### config.mk
export PLATFORM = asap7
export DESIGN_NAME = bcd_conv_arbiter
export DESIGN_NICKNAME = d
export VERILOG_FILES = /design/src/rtl/bcd_conv_arbiter.sv
export SDC_FILE = /design/constraint.sdc
export NUM_CORES = 1
export LEC_CHECK = 0
export BUFFER_PORTS_ARGS = -buffer_cell BUFx2_ASAP7_75t_R
export CELL_PAD_IN_SITES_DETAIL_PLACEMENT = 0
export CELL_PAD_IN_SITES_GLOBAL_PLACEMENT = 1
export CORE_UTILIZATION = 30
export CORNER = WC
export DETAILED_ROUTE_END_ITERATION = 6
export GPL_ROUTABILITY_DRIVEN = 0
export HOLD_SLACK_MARGIN = 5.0
export MAX_ROUTING_LAYER = M5
export PLACE_DENSITY_LB_ADDON = 0.1
export SLEW_MARGIN = 15
export SYNTH_ARGS = -nofsm -noshare
export SYNTH_HDL_FRONTEND = slang
export SYNTH_SLANG_ARGS = --single-unit
### constraint.sdc
# times in ps, capacitances in fF
create_clock -name clk -period 1790 [get_ports clk]
set_clock_uncertainty 20 [all_clocks]
set_input_delay 358 -clock clk [delete_from_list [all_inputs] [get_ports clk]]
set_output_delay 358 -clock clk [all_outputs]
set_load 5 [all_outputs]
### src/rtl/bcd_conv_arbiter.sv
// bcd_conv_arbiter: round-robin arbiter sharing one binary-to-BCD converter among NUM_CH channels,
// with per-channel result storage and a sticky converter timeout flag.
module bcd_conv_arbiter #(
    parameter int NUM_CH       = 4,
    parameter int CONV_TIMEOUT = 64
) (
    input  logic                     clk,
    input  logic                     rst,
    input  logic [NUM_CH-1:0]        req,
    input  logic [16*NUM_CH-1:0]     din_flat,
    output logic                     conv_start,
    output logic [15:0]              conv_din,
    input  logic                     conv_done1,
    input  logic [19:0]              conv_out,
    output logic [NUM_CH-1:0]        gnt,
    output logic [NUM_CH-1:0]        ack,
    output logic [20*NUM_CH-1:0]     bcd_flat,
    output logic                     busy,
    output logic                     timeout_err
);
    localparam int LW = $clog2(NUM_CH);
    localparam int CW = $clog2(CONV_TIMEOUT + 1);
    localparam logic [1:0] IDLE = 2'd0, ISSUE = 2'd1, CAPTURE = 2'd2, RELEASE = 2'd3;

    logic [1:0]        state_q, state_d;
    logic [LW-1:0]     last_q, last_d, sel_q, sel_d, pick;
    logic              found;
    logic [NUM_CH-1:0] gnt_q, gnt_d;
    logic [15:0]       din_q, din_d;
    logic [CW-1:0]     cnt_q, cnt_d;
    logic              err_q, err_d;
    logic [19:0]       bcd_q [NUM_CH];

    // first requester after the last served channel, wrapping around
    always_comb begin
        found = 1'b0;
        pick  = '0;
        for (int k = 1; k <= NUM_CH; k++) begin
            int j;
            j = int'(last_q) + k;
            if (j >= NUM_CH) j -= NUM_CH;
            if (!found && req[j]) begin
                found = 1'b1;
                pick  = LW'(j);
            end
        end
    end

    always_comb begin
        state_d = state_q;
        last_d  = last_q;
        sel_d   = sel_q;
        gnt_d   = gnt_q;
        din_d   = din_q;
        cnt_d   = cnt_q;
        err_d   = err_q;
        case (state_q)
            IDLE: if (found && !conv_done1) begin
                state_d = ISSUE;
                sel_d   = pick;
                gnt_d   = NUM_CH'(1) << pick;
                din_d   = din_flat[16*pick +: 16];
                cnt_d   = '0;
            end
            ISSUE: if (conv_done1) begin
                state_d = CAPTURE;
            end else if (cnt_q == CW'(CONV_TIMEOUT - 1)) begin
                state_d = RELEASE;
                err_d   = 1'b1;
                last_d  = sel_q;
            end else begin
                cnt_d = cnt_q + 1'b1;
            end
            CAPTURE: begin
                state_d = RELEASE;
                last_d  = sel_q;
            end
            default: if (!conv_done1) begin
                state_d = IDLE;
                gnt_d   = '0;
            end
        endcase
    end

    always_ff @(posedge clk or posedge rst) begin
        if (rst) begin
            state_q <= IDLE;
            last_q  <= LW'(NUM_CH - 1);
            sel_q   <= '0;
            gnt_q   <= '0;
            din_q   <= '0;
            cnt_q   <= '0;
            err_q   <= 1'b0;
            for (int i = 0; i < NUM_CH; i++) bcd_q[i] <= '0;
        end else begin
            state_q <= state_d;
            last_q  <= last_d;
            sel_q   <= sel_d;
            gnt_q   <= gnt_d;
            din_q   <= din_d;
            cnt_q   <= cnt_d;
            err_q   <= err_d;
            if (state_q == CAPTURE) bcd_q[sel_q] <= conv_out;
        end
    end

    for (genvar g = 0; g < NUM_CH; g++) begin : g_bcd
        assign bcd_flat[20*g +: 20] = bcd_q[g];
    end

    assign conv_start  = state_q == ISSUE;
    assign conv_din    = din_q;
    assign gnt         = gnt_q;
    assign ack         = state_q == CAPTURE ? gnt_q : '0;
    assign busy        = state_q != IDLE;
    assign timeout_err = err_q;
endmodule

==> impl_summary.md, run 1 <==
Status
The run finished with clean final reports.

Routing
Before antenna repair, the detailed router went through 4 iterations. The via density per instance is between 6 and 7. Once detail routing completed, the nets flagged for antenna violations numbered 0. The total detailed-routing wirelength is 2480 um. The highest metal layer with signal wires is M5.

The total M3 wirelength after detailed routing is 1090 um. The routed length on M4 is between 150 and 200 um. After detailed routing, the number of remaining DRC violations is 0. The total via count in the routed design is 7,355. In the final routing, the length of wire on M2 measures 1110 um. The final routed wire length divided by cell count is 2.20 um.

In this run, the number of DRC markers left after iteration 0 of detailed routing was around 180.

Global routing
The remaining global-route overflow is 0. The via count of the first global-routing pass was 6,793. Entering global routing, the biggest net connects 68 pins.

The wire length of the first global-routing pass is 3790 um. The aggregate global-route resource usage is 0.0969.

Placed design
In this run the cell area measured after placement is 117 sq um. The HPWL after detailed placement is 1740 um. During placement, the flow inserted port buffers numbering ~200.

Worst setup path
The worst register-to-register path has a depth of 5. By startpoint and endpoint, the worst setup path is classified as reg2out. In this run the critical register-to-register path is launched from state_q[1]$_DFFE_PP0P_. STA classifies the critical path endpoint as an output pin. Along the worst path, the maximum fanout reaches 13. The arrival time of the worst setup path is 481 ps. Data on the critical path is required at its endpoint by roughly 1400 ps. For flop-to-flop paths, the worst setup slack is between 1000 and 1500 ps. The endpoint identified for the worst register-to-register timing path is bcd_flat[28]$_DFFE_PP0P_. The startpoint type of the worst setup path is a flip-flop. The first element of the critical path is state_q[1]$_DFFE_PP0P_.

Timing
Setup repair after global routing left no endpoint under its margin. Measured against its own limit, the worst slew margin works out to 0.301. Derived from the worst setup path, the maximum achievable clock frequency is 1160 MHz. On the final layout, the worst hold slack is 61.5 ps. At the pin with the least slew margin, the transition time is 224 ps. The final max-slew violation count came to 0. The setup TNS after final layout is 0 ps. Of the available clock period, the critical path in the final layout requires 0.480. The final number of setup-violating endpoints is 0. For the finished layout, the period the worst path requires is approximately 860 ps. The hold violation count in the final report is 0.

Final layout
Relative to the synthesized area, the layout overhead comes to 25.6%. The area of all placed cells without fillers is 123 sq um. The fill cell instance count of the final layout is 1,730. The number of antenna diodes in the final layout is 0. In the final layout, the share of cells above drive strength 1 is 0.444. The count of nets after finishing is 1,073.

Die
The placeable core region is 321 sq um. The die outline area is 402 sq um. In this run the horizontal extent of the chip is 20.1 um.

The initial utilization of the core area, before any placement, comes to 0.305. The top-level port count is 198. The vertical extent of the die is around 20 um. In this run the core area contains 66 standard-cell rows.

Worst hold path
Along the worst hold path, the cell count comes to 1. The beginning of the worst hold path is timeout_err$_DFFE_PP0P_. The worst hold path class is reg2reg. The worst hold path terminates at timeout_err$_DFFE_PP0P_.

Clock tree
Hold repair after CTS inserted 0 buffers. TritonCTS built the clock tree. The post-CTS repair timing setup buffer count is 0.

Counting every sink on the clock net gives about 110. CTS built an H-tree with a depth of 4. The clock passes through at most 2 buffers. The clock reaches the later pin of the worst-skew pair after 122 ps.

The clock transition at the registers of the reported paths is 23 ps. The clock root buffer master is BUFx4_ASAP7_75t_R. TritonCTS created 17 clock buffers. The number of instances resized during post-cts repair is 0.

Pwr
Across the VDD grid, the largest voltage drop is 0.000717 V. The power per unit of standard cell area is 3200 nW/um^2. Summed over all cells, the static leakage comes to between 1000 and 1500 nW.

Yosys
The cell type contributing the most total cell area after synthesis is DFFASRHQNx1_ASAP7_75t_R. The count of different cell masters after synthesis is 41. The synthesis-stage register bit count is 114.

The area share of the largest cell type after synthesis is 0.442. After synthesis, the most frequently instantiated cells are INVx1_ASAP7_75t_R (129), DFFASRHQNx1_ASAP7_75t_R (114), NAND2x1_ASAP7_75t_R (89). The share of the Yosys chip area taken by registers is 0.442.

The synthesized area per cell is 0.140 sq um. The async set or reset register ratio after synthesis is 1.00. The most used flip-flop cell after synthesis is DFFASRHQNx1_ASAP7_75t_R. Among all cell types in the netlist, the one instantiated most often is INVx1_ASAP7_75t_R. Counting every instance in the synthesized netlist gives 700. After synthesis, the cell types taking the most area are DFFASRHQNx1_ASAP7_75t_R (44%), OA21x2_ASAP7_75t_R (9.0%), NAND2x1_ASAP7_75t_R (8.0%). After synthesis the cells add up to slightly below 100 sq um.

For this run, the number of Yosys warnings is 1.

Run
The tool flagged a number of max-cap violations equal to 0.
## worst max path at each step
| stage | depth (start not counted) | endpoint | slack [ps] |
|---|---|---|---|
| global placement | 6 | conv_din[10]$_DFFE_PP0P_ | 856 |
| global route | 3 | ack[2] | 907 |
| CTS | 3 | ack[2] | 926 |
| detailed placement | 6 | conv_din[10]$_DFFE_PP0P_ | 850 |
| floorplan | 1 | last_q[0]$_DFFE_PP1P_ | 715 |
| finish | 3 | ack[2] | 931 |
## layer usage
| layer | track usage | up-vias |
|---|---|---|
| M3 | 0.133 | 406 |
| M5 | 0.0211 | 0 |
| M4 | 0.0258 | 98 |
| M7 | - | - |
| M1 | - | 2800 |
| M6 | - | 0 |
| M2 | 0.187 | 4051 |
## critical path, cell delays in order (launching register included)
cell and delay (ps):
DFFASRHQNx1_ASAP7_75t_R 165, INVx1_ASAP7_75t_R 90, AND3x1_ASAP7_75t_R 57, BUFx2_ASAP7_75t_R 44
## cell type report
class	instances	area, sq um	share of cell area
tie cells	114	4.99	0.0406
inverters	132	5.89	0.0479
well taps	132	3.85	0.0313
multi-input cells	396	44.2	0.360
repair buffers	207	15.1	0.123
clock inverters	11	1.55	0.0126
flip-flops and latches	114	43.2	0.351
clock buffers	21	4.10	0.0333
## kinds of logic after synthesis
group,share of synthesized area
AND/OR/NAND/NOR,0.210
XOR/XNOR,0.00343
other,0.000447
buffers and inverters,0.106
AO/OA/AOI/OAI,0.238
flip-flops,0.442
## metrics by stage
stage	instances	worst slack [ps]	utilization	power, mW
5_1_grt	1127	907	0.383	0.410
6_report	1127	931	0.383	0.394
3_3_place_gp	1095	856	0.365	0.329
3_5_place_dp	1095	850	0.365	0.328
4_1_cts	1127	926	0.383	0.398
2_1_floorplan	813	715	-	0.285
## where the power goes
group	switching, mW	internal (mW)
registers	0.0207	0.102
clock network	0.0281	0.0400
logic	0.116	0.0852
## placed cells by master (no fill, tap or decap), types with 2 or more instances in the layout
cell type and n:
CKINVDCx5p33_ASAP7_75t_R 2, OR4x1_ASAP7_75t_R 18, OA211x2_ASAP7_75t_R 17, INVx1_ASAP7_75t_R 128, BUFx10_ASAP7_75t_R 17, AOI21x1_ASAP7_75t_R 2, AOI221x1_ASAP7_75t_R 17, AO21x1_ASAP7_75t_R 4
AO32x1_ASAP7_75t_R 5, AO31x2_ASAP7_75t_R 16, BUFx2_ASAP7_75t_R 205, AND2x2_ASAP7_75t_R 54, OAI21x1_ASAP7_75t_R 4, BUFx8_ASAP7_75t_R 3, OA21x2_ASAP7_75t_R 86, NAND2x1_ASAP7_75t_R 89
TIEHIx1_ASAP7_75t_R 114, INVx4_ASAP7_75t_R 4, AND4x1_ASAP7_75t_R 33, NOR2x1_ASAP7_75t_R 4, INVx2_ASAP7_75t_R 2, DFFASRHQNx1_ASAP7_75t_R 114, INVx5_ASAP7_75t_R 3, INVx6_ASAP7_75t_R 3
AO222x2_ASAP7_75t_R 16, AND3x1_ASAP7_75t_R 6, OR3x1_ASAP7_75t_R 9
## registers in the layout, summed over array words and instances, names as in the netlist
signal	flops
cnt_q	7
gnt	4
bcd_flat	80
conv_din	16
state_q	2
last_q	2
sel_q	2
timeout_err	1
(Power assumes the default switching activity.)
==> inputs of run 2 (changes only) <==
==> constraint.sdc (replaced) <==
# times in ps, capacitances in fF
create_clock -name clk -period 805 [get_ports clk]
set_clock_uncertainty 20 [all_clocks]
set_input_delay 161 -clock clk [delete_from_list [all_inputs] [get_ports clk]]
set_output_delay 161 -clock clk [all_outputs]
set_load 5 [all_outputs]
==> run 2 against run 1 <==
Against the previous run: non-clock buffer count rose by 9; hold slack lost 3.1 ps; sequential cell count is the same; first-iteration DRC count shrank 15%; final area increased by 0.25%; count of clock-buffer cells in the layout increased by 7; combinational power is 120% higher; critical path type unchanged; largest cell class unchanged.
==> impl_summary.md, run 2 (synthesis gave the netlist of run 1 again) <==
Status
The flow ran to the end, and the final reports show no timing, DRC or antenna violations.

Clock tree
The largest buffer count on any clock path is 2. The clock transition at the registers of the reported paths is 23 ps. The clock buffer count from CTS is 17. The clock tree from TritonCTS is done.

The clock root buffer master is BUFx4_ASAP7_75t_R. The H-tree was split into 4 levels. The count of clock tree sinks is 114. The number of instances resized during post-cts repair is 0. The number of hold buffers added after CTS is 0. The clock network latency to the later pin of the worst-skew pair is 123 ps. After clock tree synthesis, the setup repair step added 0 buffers.

Worst setup path
The startpoint type of the worst setup path is a flip-flop. For the worst setup path, the data required time is 624 ps. STA classifies the critical path endpoint as an output pin. The setup slack of the worst register-to-register path is 177 ps. For this design, the slowest cell found on the critical path is DFFASRHQNx1_ASAP7_75t_R.

In this run the critical register-to-register path is launched from state_q[1]$_DFFE_PP0P_. The signal on the critical path passes through INVx1, AND3x1, BUFx2. Of all nets on the critical path, the largest fanout is 13. The most critical setup path has its startpoint at state_q[1]$_DFFE_PP0P_. The worst setup path is of the reg2out kind. The depth of the worst register-to-register path is 5.

For the worst setup path, the data arrival time is approximately 480 ps. The largest incremental delay on the critical path is roughly 170 ps. The worst register-to-register path ends at bcd_flat[2]$_DFFE_PP0P_. The termination of the worst setup path is ack[2].

Timing
Dividing the final minimum period by the clock period gives 0.820. Setup repair after global routing left no endpoint under its margin. For the final routed database, the setup TNS stands at 0 ps.

The achievable clock frequency is 1510 MHz. The final-layout worst hold slack is 58.4 ps. The worst slew margin relative to its limit is 0.312. The minimum clock period is 660 ps. Setup violations remaining at the end of the flow were counted as 0.

The final worst-path setup slack is between 100 and 150 ps. The final max-slew violation count is 0. The worst-margin pin slew is 220 ps. The hold violation count in the final report is 0.

Worst hold path
The worst hold path class is in2reg. The worst hold path depth is 2.

Placed design
The total instance count after detailed placement is 1,101. The cell area after placement is roughly 120 sq um. Detailed placement ended at an HPWL of 1810 um.

Before CTS, the worst setup slack after placement is around 160 ps. Input and output buffers added on the ports amount to just under 200.

Final layout
With fillers left out, the area of the finished cells amounts to roughly 120 sq um. The final layout contains 1,082 nets. The count of placed standard cells in the final layout, fillers left out is 1,134. The top cell types in the final layout, fill and taps aside, are BUFx2_ASAP7_75t_R (212), INVx1_ASAP7_75t_R (128), DFFASRHQNx1_ASAP7_75t_R (114), TIEHIx1_ASAP7_75t_R (114), NAND2x1_ASAP7_75t_R (89). The diode insertion count for antenna repair is 0. Compared with the post-synthesis result, the final layout area differs by 25.9%.

The number of flip-flops under the largest register name is 80. The share of final-layout standard cells stronger than drive strength 1 is 0.448. Leaving out fill and tap cells, the most frequent cell in the layout is BUFx2_ASAP7_75t_R.

Routing
The total via count in the routed design is 7,520. The final routed wire length divided by cell count is 2.25 um. The post-detailed-route count of antenna-violating nets is 0. The number of DRC markers in iteration 0 is 155. The via density per instance is roughly 6.6. The total DRC errors in the routed layout is 0. The routed design has roughly 2600 um of wire. The length of the first detailed-routing pass in iterations is 3.

Die
The vertical extent of the die is 20.1 um. The placeable core region is around 320 sq um. The die outline area is 402 sq um. 198 I/O pins were placed. The floorplan has 66 rows. The starting utilization of the core area is 0.305. From left edge to right edge, the die measures about 20 um.

Pwr
Dividing total power by cell area gives a power density of 7120 nW/um^2. The static leakage is between 1000 and 1500 nW. The worst ir drop on vdd is 0.00150 V.

Global routing
Global routing finished with a remaining overflow of 0. The wire length of the first global-routing pass is slightly below 4000 um. Entering global routing, the biggest net connects 65 pins. The aggregate global-route resource usage is 0.101. The via count of the first global-routing pass is 7,028.

Run
The number of max-cap violations is 0.
run 2: changes by cell type in the layout (fill, tap and decap cells not counted):
cell,change
BUFx8_ASAP7_75t_R,+1
BUFx6f_ASAP7_75t_R,+1
CKINVDCx5p33_ASAP7_75t_R,-2
INVx5_ASAP7_75t_R,-2
INVx4_ASAP7_75t_R,-2
BUFx2_ASAP7_75t_R,+7
BUFx10_ASAP7_75t_R,+2
INVx6_ASAP7_75t_R,-3
BUFx3_ASAP7_75t_R,+5
run 2: power breakdown:
| part | internal [mW] | switching [mW] | total (mW) |
|---|---|---|---|
| logic | 0.192 | 0.260 | 0.452 |
| clock network | 0.0981 | 0.0523 | 0.151 |
| registers | 0.228 | 0.0468 | 0.275 |
run 2: worst min-delay path by stage:
stage | startpoint | endpoint | slack, ps
floorplan | timeout_err$_DFFE_PP0P_ | timeout_err$_DFFE_PP0P_ | 58
global placement | timeout_err$_DFFE_PP0P_ | timeout_err$_DFFE_PP0P_ | 62
detailed placement | timeout_err$_DFFE_PP0P_ | timeout_err$_DFFE_PP0P_ | 63
CTS | conv_out[5] | bcd_flat[5]$_DFFE_PP0P_ | 55
global route | conv_out[12] | bcd_flat[32]$_DFFE_PP0P_ | 49
finish | conv_out[12] | bcd_flat[12]$_DFFE_PP0P_ | 58
run 2: area by class of cell:
| cell class | count | area [sq um] |
|---|---|---|
| clock buffers | 28 | 4.97 |
| clock inverters | 2 | 0.160 |
| fillers | 1748 | 198 |
| inverters | 132 | 5.90 |
| multi-input cells | 396 | 44.2 |
| flip-flops and latches | 114 | 43.2 |
| well taps | 132 | 3.85 |
| tie cells | 114 | 4.99 |
| repair buffers | 216 | 16.0 |
run 2: routing by layer:
layer	wire (um)	track usage	vias up
M7	0	-	-
M5	87	0.0215	0
M3	1100	0.138	419
M4	201	0.0291	102
M6	0	-	0
M1	-	-	2815
M2	1170	0.196	4184
run 2: worst max-delay path: cells and delay by family (launching register included):
| family | cells | cell delay [ps] |
|---|---|---|
| buffers and inverters | 2 | 132 |
| flip-flops | 1 | 166 |
| AND/OR/NAND/NOR | 1 | 56 |
run 2: stage by stage:
| stage | util | power, mW |
|---|---|---|
| detailed placement | 0.367 | 0.731 |
| finish | 0.384 | 0.878 |
| floorplan | - | 0.632 |
| global route | 0.384 | 0.914 |
| global placement | 0.367 | 0.732 |
| CTS | 0.383 | 0.884 |
==> inputs of run 3 (changes only) <==
==> constraint.sdc (replaced) <==
# times in ps, capacitances in fF
create_clock -name clk -period 643 [get_ports clk]
set_clock_uncertainty 20 [all_clocks]
set_input_delay 128.6 -clock clk [delete_from_list [all_inputs] [get_ports clk]]
set_output_delay 128.6 -clock clk [all_outputs]
set_load 5 [all_outputs]
==> run 3 against run 2 <==
Against the previous run: first-iteration DRC count increased by 14%; register-to-register slack got worse by 100 ps; non-clock buffer count increased by 5; largest cell class unchanged; highest routed layer unchanged.
==> impl_summary.md, run 3 (synthesis gave the netlist of run 1 again) <==
Worst setup path
The arrival time of the worst setup path is 638 ps. The depth of the worst register-to-register path is 6. Of all nets on the critical path, the largest fanout is 18. The type of element capturing the critical path is a flip-flop. The worst setup path is launched from a flip-flop. The start-to-end type of the worst setup path is reg2reg. The worst flop-to-flop path endpoint is conv_din[10]$_DFFE_PP0P_. The required time at the endpoint of the critical path is 712 ps.

The setup slack of the worst register-to-register path is 74 ps. In this run the critical register-to-register path is launched from last_q[1]$_DFFE_PP1P_.

Timing
The minimum clock period is 569 ps. The final number of setup-violating endpoints is 0. The worst slew margin relative to its limit is 0.343.

Setup repair after global routing left no endpoint under its margin. In the final timing run, aggregate negative setup slack is 0 ps. Derived from the worst setup path, the maximum achievable clock frequency is 1760 MHz.

The period utilization is 0.885. The hold violation count in the final report is 0. At the pin with the least slew margin, the transition time is 210 ps. The final max-slew violation count is 0.

Final layout
The net count of the finished layout is around 1,100. The register with the most flip-flops in the layout has 80 of them. The count of placed standard cells in the final layout, fillers left out is approximately 1,100. The share of final-layout standard cells stronger than drive strength 1 is 0.452. The top cell types in the final layout, fill and taps aside, are BUFx2_ASAP7_75t_R (209), INVx1_ASAP7_75t_R (128), DFFASRHQNx1_ASAP7_75t_R (114), TIEHIx1_ASAP7_75t_R (114), NAND2x1_ASAP7_75t_R (89). Relative to the synthesized area, the layout overhead comes to 27.3%. The diode insertion count for antenna repair is 0.

The most frequent standard cell in the layout excluding fill and tap cells is BUFx2_ASAP7_75t_R.

Pwr
In this run the power spent charging and discharging nets is 465 uW. The static leakage is ~1200 nW. The combinational power share is 0.526. The internal portion of the total power is 628 uW. The share of total power dissipated in sequential elements is 0.309. The worst ir drop on vdd is 0.00207 V. Of the total power, the share spent switching nets is 0.425.

The clock share of power is 0.166. The power per unit of standard cell area is around 8800 nW/um^2.

Die
The die extent in x is approximately 20 um. The region available for standard cell placement spans 321 sq um. From bottom edge to top edge, the die measures ~20 um. For this design the top-level I/O count stands at 198. The floorplan has 66 rows. The floorplan step defined a die boundary enclosing 402 sq um. The starting utilization of the core area is 0.305.

Global routing
The via count of the first global-routing pass is roughly 6,900. The first global-routing pass estimated ~4000 um of wire. The aggregate global-route resource usage is 0.103. Entering global routing, the biggest net connects 74 pins. Summed over all layers, the global routing overflow is 0.

Clock tree
The H-tree depth reported by CTS is 4. Clock latency on the worst-skew pair, taken at its later pin, is 123 ps. After clock tree synthesis, the clock-pin slew on the worst setup and hold paths is 22 ps. After clock tree synthesis, the repair step resized 0 gates. No sink is reached through more buffers than the 2 on the longest clock path.

In this run, CTS created clock tree buffers numbering 17. The count of clock tree sinks is 114. The clock root buffer master is BUFx4_ASAP7_75t_R. The clock tree from TritonCTS is done.

Routing
The M2 layer wirelength in the final routing is 1160 um. In this run, the number of DRC markers left after iteration 0 of detailed routing was 177. The post-detailed-route count of antenna-violating nets is 0. The routed length on M4 is 217 um. For this run, design rule violations remaining after detail routing come to 0.

The final routed wire length divided by cell count is approximately 2.3 um. Wires add up to 2650 um. For this run, the detailed router's first-pass iteration total came to 4. The total M3 wirelength after detailed routing is 1190 um.

Across all layers, the routed design uses about 7,600 vias. The via density per instance is 6.63.

Run
Max-cap violations in this run came to 0.

Placed design
Counting tap cells, the placed design contains a total of about 1,100 instances. The HPWL after detailed placement is 1890 um. Port buffering added 197 buffers.

Worst hold path
The worst hold path class is in2async.

Status
The flow ran to the end, and the final reports show no timing, DRC or antenna violations.
-- run 3: repair_timing --
item / CTS / global route
hold buffers: 0 / 1
endpoints found under the hold margin: 0 / 8
setup buffers: 0 / 0
-- run 3: how the worst max path moves through the flow --
stage,slack (ps),start,to
after floorplan,145,rst,last_q[0]$_DFFE_PP1P_
after global placement,84,last_q[1]$_DFFE_PP1P_,conv_din[5]$_DFFE_PP0P_
after detailed placement,81,last_q[1]$_DFFE_PP1P_,conv_din[10]$_DFFE_PP0P_
after CTS,76,last_q[1]$_DFFE_PP1P_,conv_din[14]$_DFFE_PP0P_
after global routing,59,last_q[1]$_DFFE_PP1P_,conv_din[10]$_DFFE_PP0P_
final,74,last_q[1]$_DFFE_PP1P_,conv_din[10]$_DFFE_PP0P_
-- run 3: layout make-up --
type	instances	area, sq um
fillers	1693	197
multi-input cells	396	44.2
flip-flops and latches	114	43.2
repair buffers	221	17.1
inverters	132	5.90
tie cells	114	4.99
well taps	132	3.85
clock buffers	19	3.65
clock inverters	13	1.65
-- run 3: metal layers --
| metal | part of all wire | track usage | vias to the layer above |
|---|---|---|---|
| M4 | 0.082 | 0.0259 | 95 |
| M5 | 0.032 | 0.0222 | 0 |
| M3 | 0.45 | 0.146 | 446 |
| M7 | 0 | - | - |
| M2 | 0.44 | 0.196 | 4200 |
| M1 | - | - | 2827 |
| M6 | 0 | - | 0 |
-- run 3: power by group through the flow --
stage	sequential [mW]	clock, mW	combinational [mW]
finish	0.338	0.181	0.575
detailed placement	0.341	0	0.578
CTS	0.339	0.185	0.580
global placement	0.341	0	0.579
floorplan	0.334	0	0.457
global route	0.344	0.192	0.603
-- run 3: worst max-delay path, cell delays in order (launching register included) --
cell and delay [ps]:
DFFASRHQNx1_ASAP7_75t_R 115, BUFx2_ASAP7_75t_R 106, AND3x4_ASAP7_75t_R 89, AO221x1_ASAP7_75t_R 42, BUFx2_ASAP7_75t_R 68, AND4x1_ASAP7_75t_R 60, OR4x1_ASAP7_75t_R 26
-- run 3: stage by stage --
step / cell area, sq um / setup slack, ps / utilization / hold slack, ps / power [mW]
after floorplan: 103 / 145 / - / 58.1 / 0.792
after global placement: 119 / 84.0 / 0.369 / 61.8 / 0.921
after detailed placement: 119 / 80.8 / 0.369 / 64.3 / 0.920
after CTS: 124 / 76.4 / 0.385 / 21.1 / 1.10
after global routing: 125 / 58.6 / 0.388 / 14.7 / 1.14
final: 125 / 74.0 / 0.388 / 22.2 / 1.09
